`src/rtl/s_cell_array.sv`:
```
// s_cell_array: CH registered muxes with per-bit AND/OR select gates; latency PIPE enabled edges, en=0 stalls the datapath.
// SCELL_SCAN_EN compiles in the serial shadow/active select config; otherwise the config is fixed at its default.
module s_cell_array #(
  parameter int CH    = 4,
  parameter int SEL_W = 2,
  parameter int PIPE  = 1
) (
  input  logic                      clk,
  input  logic                      clr,
  input  logic                      en,
  input  logic [CH*(1<<SEL_W)-1:0]  d,
  input  logic [CH*SEL_W-1:0]       a,
  input  logic [CH*SEL_W-1:0]       b,
  input  logic                      cfg_in,
  input  logic                      cfg_shift,
  input  logic                      cfg_load,
  output logic                      cfg_done,
  output logic [CH-1:0]             out
);
  localparam int NIN = 1 << SEL_W;
  localparam int CW  = CH * SEL_W;

  // Default: select bit 0 of each channel is an AND gate, higher bits are OR gates.
  function automatic logic [CW-1:0] f_def_cfg();
    logic [CW-1:0] v;
    v = '1;
    for (int c = 0; c < CH; c++) v[c*SEL_W] = 1'b0;
    return v;
  endfunction

  localparam logic [CW-1:0] DEF_CFG = f_def_cfg();

  logic [CW-1:0] w_active;

`ifdef SCELL_SCAN_EN
  logic [CW-1:0] r_shadow;
  logic [CW-1:0] r_active;
  logic          r_done;

  // A load samples the shadow before any same-edge shift lands.
  always_ff @(posedge clk or negedge clr) begin
    if (!clr) begin
      r_shadow <= DEF_CFG;
      r_active <= DEF_CFG;
      r_done   <= 1'b0;
    end else begin
      r_done <= cfg_load;
      if (cfg_load)  r_active <= r_shadow;
      if (cfg_shift) r_shadow <= (r_shadow << 1) | CW'(cfg_in);
    end
  end

  assign w_active = r_active;
  assign cfg_done = r_done;
`else
  logic w_unused_cfg;

  assign w_unused_cfg = ^{cfg_in, cfg_shift, cfg_load};
  assign w_active     = DEF_CFG;
  assign cfg_done     = 1'b0;
`endif

  logic [CH-1:0] w_bit;

  for (genvar c = 0; c < CH; c++) begin : g_ch
    logic [SEL_W-1:0] w_a;
    logic [SEL_W-1:0] w_b;
    logic [SEL_W-1:0] w_cfg;
    logic [SEL_W-1:0] w_sel;
    logic [NIN-1:0]   w_d;

    assign w_a   = a[c*SEL_W +: SEL_W];
    assign w_b   = b[c*SEL_W +: SEL_W];
    assign w_cfg = w_active[c*SEL_W +: SEL_W];
    assign w_d   = d[c*NIN +: NIN];
    assign w_sel = (w_a & w_b & ~w_cfg) | ((w_a | w_b) & w_cfg);
    assign w_bit[c] = w_d[w_sel];
  end

  if (PIPE == 2) begin : g_pipe2
    logic [CH-1:0] r_stage;
    logic [CH-1:0] r_out;

    always_ff @(posedge clk or negedge clr) begin
      if (!clr) begin
        r_stage <= '0;
        r_out   <= '0;
      end else if (en) begin
        r_stage <= w_bit;
        r_out   <= r_stage;
      end
    end

    assign out = r_out;
  end else begin : g_pipe1
    logic [CH-1:0] r_out;

    always_ff @(posedge clk or negedge clr) begin
      if (!clr)    r_out <= '0;
      else if (en) r_out <= w_bit;
    end

    assign out = r_out;
  end

endmodule

```
`config.mk`:
```
export PLATFORM = asap7
export DESIGN_NAME = s_cell_array
export DESIGN_NICKNAME = d
export VERILOG_FILES = /design/src/rtl/s_cell_array.sv
export SDC_FILE = /design/constraint.sdc
export NUM_CORES = 1
export LEC_CHECK = 0
export CAP_MARGIN = 30
export CELL_PAD_IN_SITES_DETAIL_PLACEMENT = 1
export CELL_PAD_IN_SITES_GLOBAL_PLACEMENT = 2
export CORE_ASPECT_RATIO = 1.25
export CORE_MARGIN = 2.5
export CORE_UTILIZATION = 26
export CORNER = WC
export DETAILED_ROUTE_END_ITERATION = 12
export DONT_BUFFER_PORTS = 1
export PLACE_DENSITY_LB_ADDON = 0.25
export SYNTH_ARGS = -nofsm -noshare
export SYNTH_HDL_FRONTEND = slang
export SYNTH_SLANG_ARGS = --single-unit
```
`constraint.sdc`:
```
# times in ps, capacitances in fF
create_clock -name clk -period 170 [get_ports clk]
set_input_delay 8.5 -clock clk [delete_from_list [all_inputs] [get_ports clk]]
set_output_delay 8.5 -clock clk [all_outputs]
set_load 2 [all_outputs]
```
==> results of run 1 <==
-- path summary, 6_finish.rpt --
check                                   start            endpoint  slack [ps]  depth (start not counted)
min in group asynchronous                 clr  out[2]$_DFFE_PN0P_          19                          4
max in group asynchronous                 clr  out[1]$_DFFE_PN0P_         134                          4
max reg2reg                out[0]$_DFFE_PN0P_  out[0]$_DFFE_PN0P_         -25                          2
min                                      d[2]  out[0]$_DFFE_PN0P_           6                          2
max                        out[0]$_DFFE_PN0P_              out[0]         -31                          2
min reg2reg                out[3]$_DFFE_PN0P_  out[3]$_DFFE_PN0P_         116                          2
-- layer usage --
metal  wire length, um  share of wire
M5                  43           0.18
M7                   0              0
M2                  45           0.19
M4                  43           0.18
M3                 102           0.43
M6                   0              0
-- through the flow --
| stage | power [mW] | util |
|---|---|---|
| after floorplan | 0.0429 | - |
| after global placement | 0.0448 | 0.339 |
| after detailed placement | 0.0453 | 0.339 |
| after CTS | 0.0784 | 0.413 |
| after global routing | 0.0810 | 0.413 |
| final | 0.0773 | 0.413 |
-- where the power goes --
group,internal [mW],switching [mW]
clock network,0.0138,0.00853
registers,0.0227,0.00151
logic,0.0187,0.0120
total,0.0552,0.0221
-- cell families after synthesis --
kind of cell           after synthesis  share of synthesized area
other                                2                     0.0160
AO/OA/AOI/OAI                       16                      0.340
buffers and inverters                7                      0.112
flip-flops                           4                      0.277
AND/OR/NAND/NOR                     16                      0.255
-- worst max-delay path, delay by kind of cell, from the launching register on --
| kind | cells | cell delay, ps |
|---|---|---|
| buffers and inverters | 2 | 49 |
| flip-flops | 1 | 93 |
-- cells in the final DEF (no fill, tap or decap) --
cell         instances
AND3x1               8
BUFx2               16
OR3x1                4
INVx5                1
OAI21x1              4
BUFx6f               4
TIELOx1              1
DFFASRHQNx1          4
AO21x1               8
INVx2                4
OA222x2              4
TIEHIx1              4
NAND2x1              4
-- timing repair --
item                                    CTS  global route
hold buffers                             13             0
endpoints found under the hold margin     8             0
endpoints found under the setup margin    8             8
gates resized for setup                   8             0
pin swaps                                 1             0
-- area by class of cell --
type                    instances  share of cell area
multi-input cells              32               0.401
repair buffers                 17               0.188
flip-flops and latches          4               0.186
well taps                      36               0.129
inverters                       5              0.0412
clock buffers                   3              0.0269
tie cells                       5              0.0269
==> metrics.md, run 1 <==
| Metric | Value |
|---|---|
| WP data required | 162 ps |
| # port buffers | 0 |
| Synth Warn # | 1 |
| Critical Path Max Stage Delay | slightly above 90 ps |
| Post-CTS setup buffers | 0 |
| Clk Latency, worst-skew pair | roughly 50 ps |
| Critical Path AT | between 150 and 200 ps |
| Final Cell Area | 8.14 um^2 |
| Die area | 92.3 um^2 |
| Pin count of the biggest net entering global routing | 9 |
| DRT iter0 DRCs | 12 |
| M4 usage in global routing | 0.0298 |
| Pre-CTS WS | -21.8 ps |
| Yosys cell types | 13 |
| RSZ-0062 raised after global routing | true |
| M2 usage | 0.0331 |
| Syn avg cell area | ~0.12 um^2 |
| Synth Register Bits | 4 |
| Vias | 548 |
| Clock Sinks | 4 |
| Failing checks | setup timing |
| Die Wd | about 9.1 um |
| GPL Wtd Cong | about 0.48 |
| Worst hold slack | about 6.4 ps |
| GR peak layer | M3 |
| DR DRC count | 0 |
| Worst VDD drop | roughly 0.0023 V |
| Layout Nets | between 100 and 150 |
| Synth Cell Area | approximately 5.5 um^2 |
| Fillers | roughly 150 |
| H-Tree Depth | 1 |
| Setup crit end kind | output pin |
| Synth-to-layout area growth | 48.4% |
| Crit path cell chain | INVx2 -> BUFx6f |
| CTS Buf Count | 3 |
| Ys async rst share | 1.00 |
| Total gr overflow | 0 |
| First-pass GRT wire length | about 340 um |
| Clk root buf | BUFx2 |
| Min-Delay Path Class | input port to flop |
| Reg area | roughly 1.5 um^2 |
| Starting Density | 0.279 |
| Drt wl/cell | ~2.3 um |
| Slowest cell on crit path | DFFASRHQNx1 |
| Synth top area cells | DFFASRHQNx1, AND3x1, AO21x1 |
| Yosys top cell area share | 0.277 |
| Tmin final | a little over 200 ps |
| Placeable Area | roughly 20 um^2 |
| Critical-path maximum fanout | 2 |
| Yosys top cell by area | DFFASRHQNx1 |
| Multi-input gate area in the final layout | between 3 and 4 um^2 |
| Top post-synthesis cells by count | AND3x1, AO21x1 |
| Slew of the pin with the lowest slew margin | just under 70 ps |
| Clock slew at reported path FFs | about 15 ps |
| I/O Pins | between 40 and 50 |
| Post-DP HPWL | approximately 210 um |
| Layout cell share with drive strength beyond 1 | 0.439 |
| Register area share after synthesis | 0.277 |
| Peak Freq | 4970 MHz |
| Routed vias/inst | 5.37 |
| Lkg Pwr | roughly 71 nW |
| Tcrit/Tclk final | 1.18 |
| M3 usage | 0.0615 |
| Ys flop type | DFFASRHQNx1 |
| Final hold vios | 0 |
| Clock skew | 0 ps |
| Status | complete, but fails checks |
| Non-Filler Instances | around 100 |
| Sum Neg Setup Slack | -204 ps |
| Max-cap violations | 0 |
| Row Count | 18 |
| ANT nets after route | 0 |
| Type of origin of the critical path | flop |
| Final setup fails | 8 |
| Mapped Cells | 45 |
| Pre-Repair DR Iteration Count | 2 |
| Crit path kind | flop to output pin |
| Worst slew margin | 0.790 |
| Setup WS post-layout | -31.3 ps |
| CTS tree | done |
| Final WL | roughly 240 um |
| Clock tree buffer depth | 2 |
| Antenna diode count | 0 |
| Max reg flops | 4 |
| Final Max Slew Viols | 0 |
| PwrDens | around 9500 nW/um^2 |
| All-Layer GR Usage | 0.0320 |
| Post-placement cell count | between 80 and 90 |
| Vias in the first global route | approximately 660 |
| Die height | 10.1 um |
| Placed Area | between 6 and 7 um^2 |
(Power assumes the default switching activity.)
==> run 2, diff against run 1 <==
SETUP_SLACK_MARGIN = 40.0   (was unset)
==> metrics.md, run 2 (synthesis gave the netlist of run 1 again) <==
| Metric | Value |
|---|---|
| Starting Density | 0.279 (unchanged) |
| Final Max Slew Viols | 0 (unchanged) |
| Clock share of power | 0.289 (about the same) |
| Type of origin of the critical path | flop |
| Critical Path AT | 194 ps (about the same) |
| Setup crit end kind | output pin |
| Sum Neg Setup Slack | -206 ps (-2.47 ps) |
| Max reg flops | 4 (unchanged) |
| Pre-Repair DR Iteration Count | 2 (unchanged) |
| Synth-to-layout area growth | 48.4% (unchanged) |
| Max-cap violations | 0 (unchanged) |
| Crit Reg-Reg Startpoint | out[0]$_DFFE_PN0P_ |
| DRT iter0 DRCs | 15 (+3) |
| Vias in the first global route | 655 (-0.15%) |
| Setup WS post-layout | -32.3 ps (-0.983 ps) |
| Row Count | 18 (unchanged) |
| Most common cell after layout, fill and taps aside | BUFx2 |
| Status | complete, but fails checks |
| Die Wd | 9.11 um (unchanged) |
| All-Layer GR Usage | 0.0321 (+0.000155) |
| # port buffers | 0 (unchanged) |
| Layout cell share with drive strength beyond 1 | 0.439 (unchanged) |
| Commonest non-fill, non-tap cells in the layout | BUFx2, AND3x1, AO21x1 |
| Total gr overflow | 0 (unchanged) |
| Slew of the pin with the lowest slew margin | 65.8 ps (-1.44 ps) |
| Fillers | 143 (-1.4%) |
| Worst VDD drop | 0.00226 V (-0.30%) |
| Clock slew at reported path FFs | 15 ps (about the same) |
| Multi-input gate area in the final layout | 3.27 um^2 (unchanged) |
| Final setup fails | 8 (unchanged) |
| Reg area | 1.52 um^2 (unchanged) |
| Tcrit/Tclk final | 1.19 (+0.00578) |
| P_sw | 0.0222 mW (+0.79%) |
| Placeable Area | 19.7 um^2 (unchanged) |
| Min-Delay Path Class | input port to flop |
| Post-CTS setup buffers | 0 (unchanged) |
| Clock skew | 0 ps (unchanged) |
| Failing checks | setup timing |
| Sw Share | 0.288 (+0.00227) |
| Pin count of the biggest net entering global routing | 9 (unchanged) |
| Flop2flop setup slack | -26 ps (about the same) |
| Lkg Pwr | 71.6 nW (+0.14%) |
| Internal Power | 0.0550 mW (-0.32%) |
| Die height | 10.1 um (unchanged) |
| Antenna diode count | 0 (unchanged) |
| Clk root buf | BUFx2 |
| Drt wl/cell | 2.33 um (+1.3%) |
| Worst slew margin | 0.794 (+0.00451) |
| Layout Nets | 106 (unchanged) |
| RSZ-0062 raised after global routing | true |
| Clock Sinks | 4 (unchanged) |
| PwrDens | 9510 nW/um^2 (about the same) |
| H-Tree Depth | 1 (unchanged) |
| Critical path startpoint | out[0]$_DFFE_PN0P_ |
| Combinational Power Share | 0.397 (about the same) |
| Seq pwr share | 0.314 (about the same) |
| ANT nets after route | 0 (unchanged) |
| Total power | 0.0773 mW (about the same) |
| DR DRC count | 0 (unchanged) |
| Routed vias/inst | 5.41 (+0.73%) |
| Post-DP HPWL | 213 um (unchanged) |
| Crit path kind | flop to output pin |
| CTS tree | done |
| WP data required | 162 ps (about the same) |
| Final hold vios | 0 (unchanged) |
| GPL Wtd Cong | 0.478 (unchanged) |
| Critical-path maximum fanout | 2 (unchanged) |
| I/O Pins | 43 (unchanged) |
| Final WL | 238 um (+1.3%) |
| Die area | 92.3 um^2 (unchanged) |
| Vias | 552 (+0.73%) |
| Tmin final | 202 ps (+0.983 ps) |
| Clock tree buffer depth | 2 (unchanged) |
| Hold_sp | d[2] |
| CTS Buf Count | 3 (unchanged) |
| Clk Latency, worst-skew pair | 50 ps (about the same) |
| First-pass GRT wire length | 338 um (+0.60%) |
| Peak Freq | 4940 MHz (-0.49%) |
==> run 2: cell counts in the layout (fill, tap and decap cells not counted) <==
Identical to the previous run, type by type.
==> run 2: power by group through the flow <==
stage	clock network (mW)	registers [mW]	logic [mW]
final	0.0224	0.0243	0.0307
after global routing	0.0240	0.0245	0.0324
after CTS	0.0229	0.0243	0.0311
after detailed placement	0	0.0246	0.0208
after global placement	0	0.0245	0.0203
after floorplan	0	0.0244	0.0186
==> run 2: worst paths after layout <==
| kind | to | cells after the start |
|---|---|---|
| setup reg to reg | out[0]$_DFFE_PN0P_ | 2 |
| setup / recovery | out[0] | 2 |
| hold reg to reg | out[1]$_DFFE_PN0P_ | 2 |
| hold / removal | out[0]$_DFFE_PN0P_ | 2 |
| min in group asynchronous | out[2]$_DFFE_PN0P_ | 4 |
| max in group asynchronous | out[1]$_DFFE_PN0P_ | 4 |
==> run 2: final cells by class <==
cell class                 count  area share
multi-input combinational     32       0.401
timing repair buffer          17       0.188
sequential                     4       0.186
tap                           36       0.129
inverter                       5      0.0412
clock buffer                   3      0.0269
tie                            5      0.0269
==> run 2: stage by stage <==
step | cell area [um^2] | hold slack, ps | utilization | std cells | worst slack (ps)
final | 8.14 | 6.21 | 0.413 | 102 | -32.3
after global routing | 8.14 | 4.40 | 0.413 | 102 | -38.7
after CTS | 8.14 | 5.28 | 0.413 | 102 | -34.5
after detailed placement | 6.68 | -19.5 | 0.339 | 86 | -21.8
after global placement | 6.68 | -19.5 | 0.339 | 86 | -17.6
after floorplan | 5.67 | -19.7 | - | 48 | -22.6
==> run 2: per-layer routing <==
layer	track usage	wire, um
M2	0.0339	46
M3	0.0615	102
M5	0.0373	44
M6	0	0
M4	0.0289	43
M7	0	0
==> run 2: repair_timing <==
| action | 4_1_cts | 5_1_grt |
|---|---|---|
| pin swaps | 1 | 0 |
| setup endpoints to repair | 8 | 8 |
| hold buffers | 13 | 0 |
| gates resized for setup | 8 | 0 |
| endpoints found under the hold margin | 8 | 0 |
==> run 2: worst max-delay path, stage by stage (launching register included) <==
cell and delay (ps):
DFFASRHQNx1 94, INVx2 22, BUFx6f 27
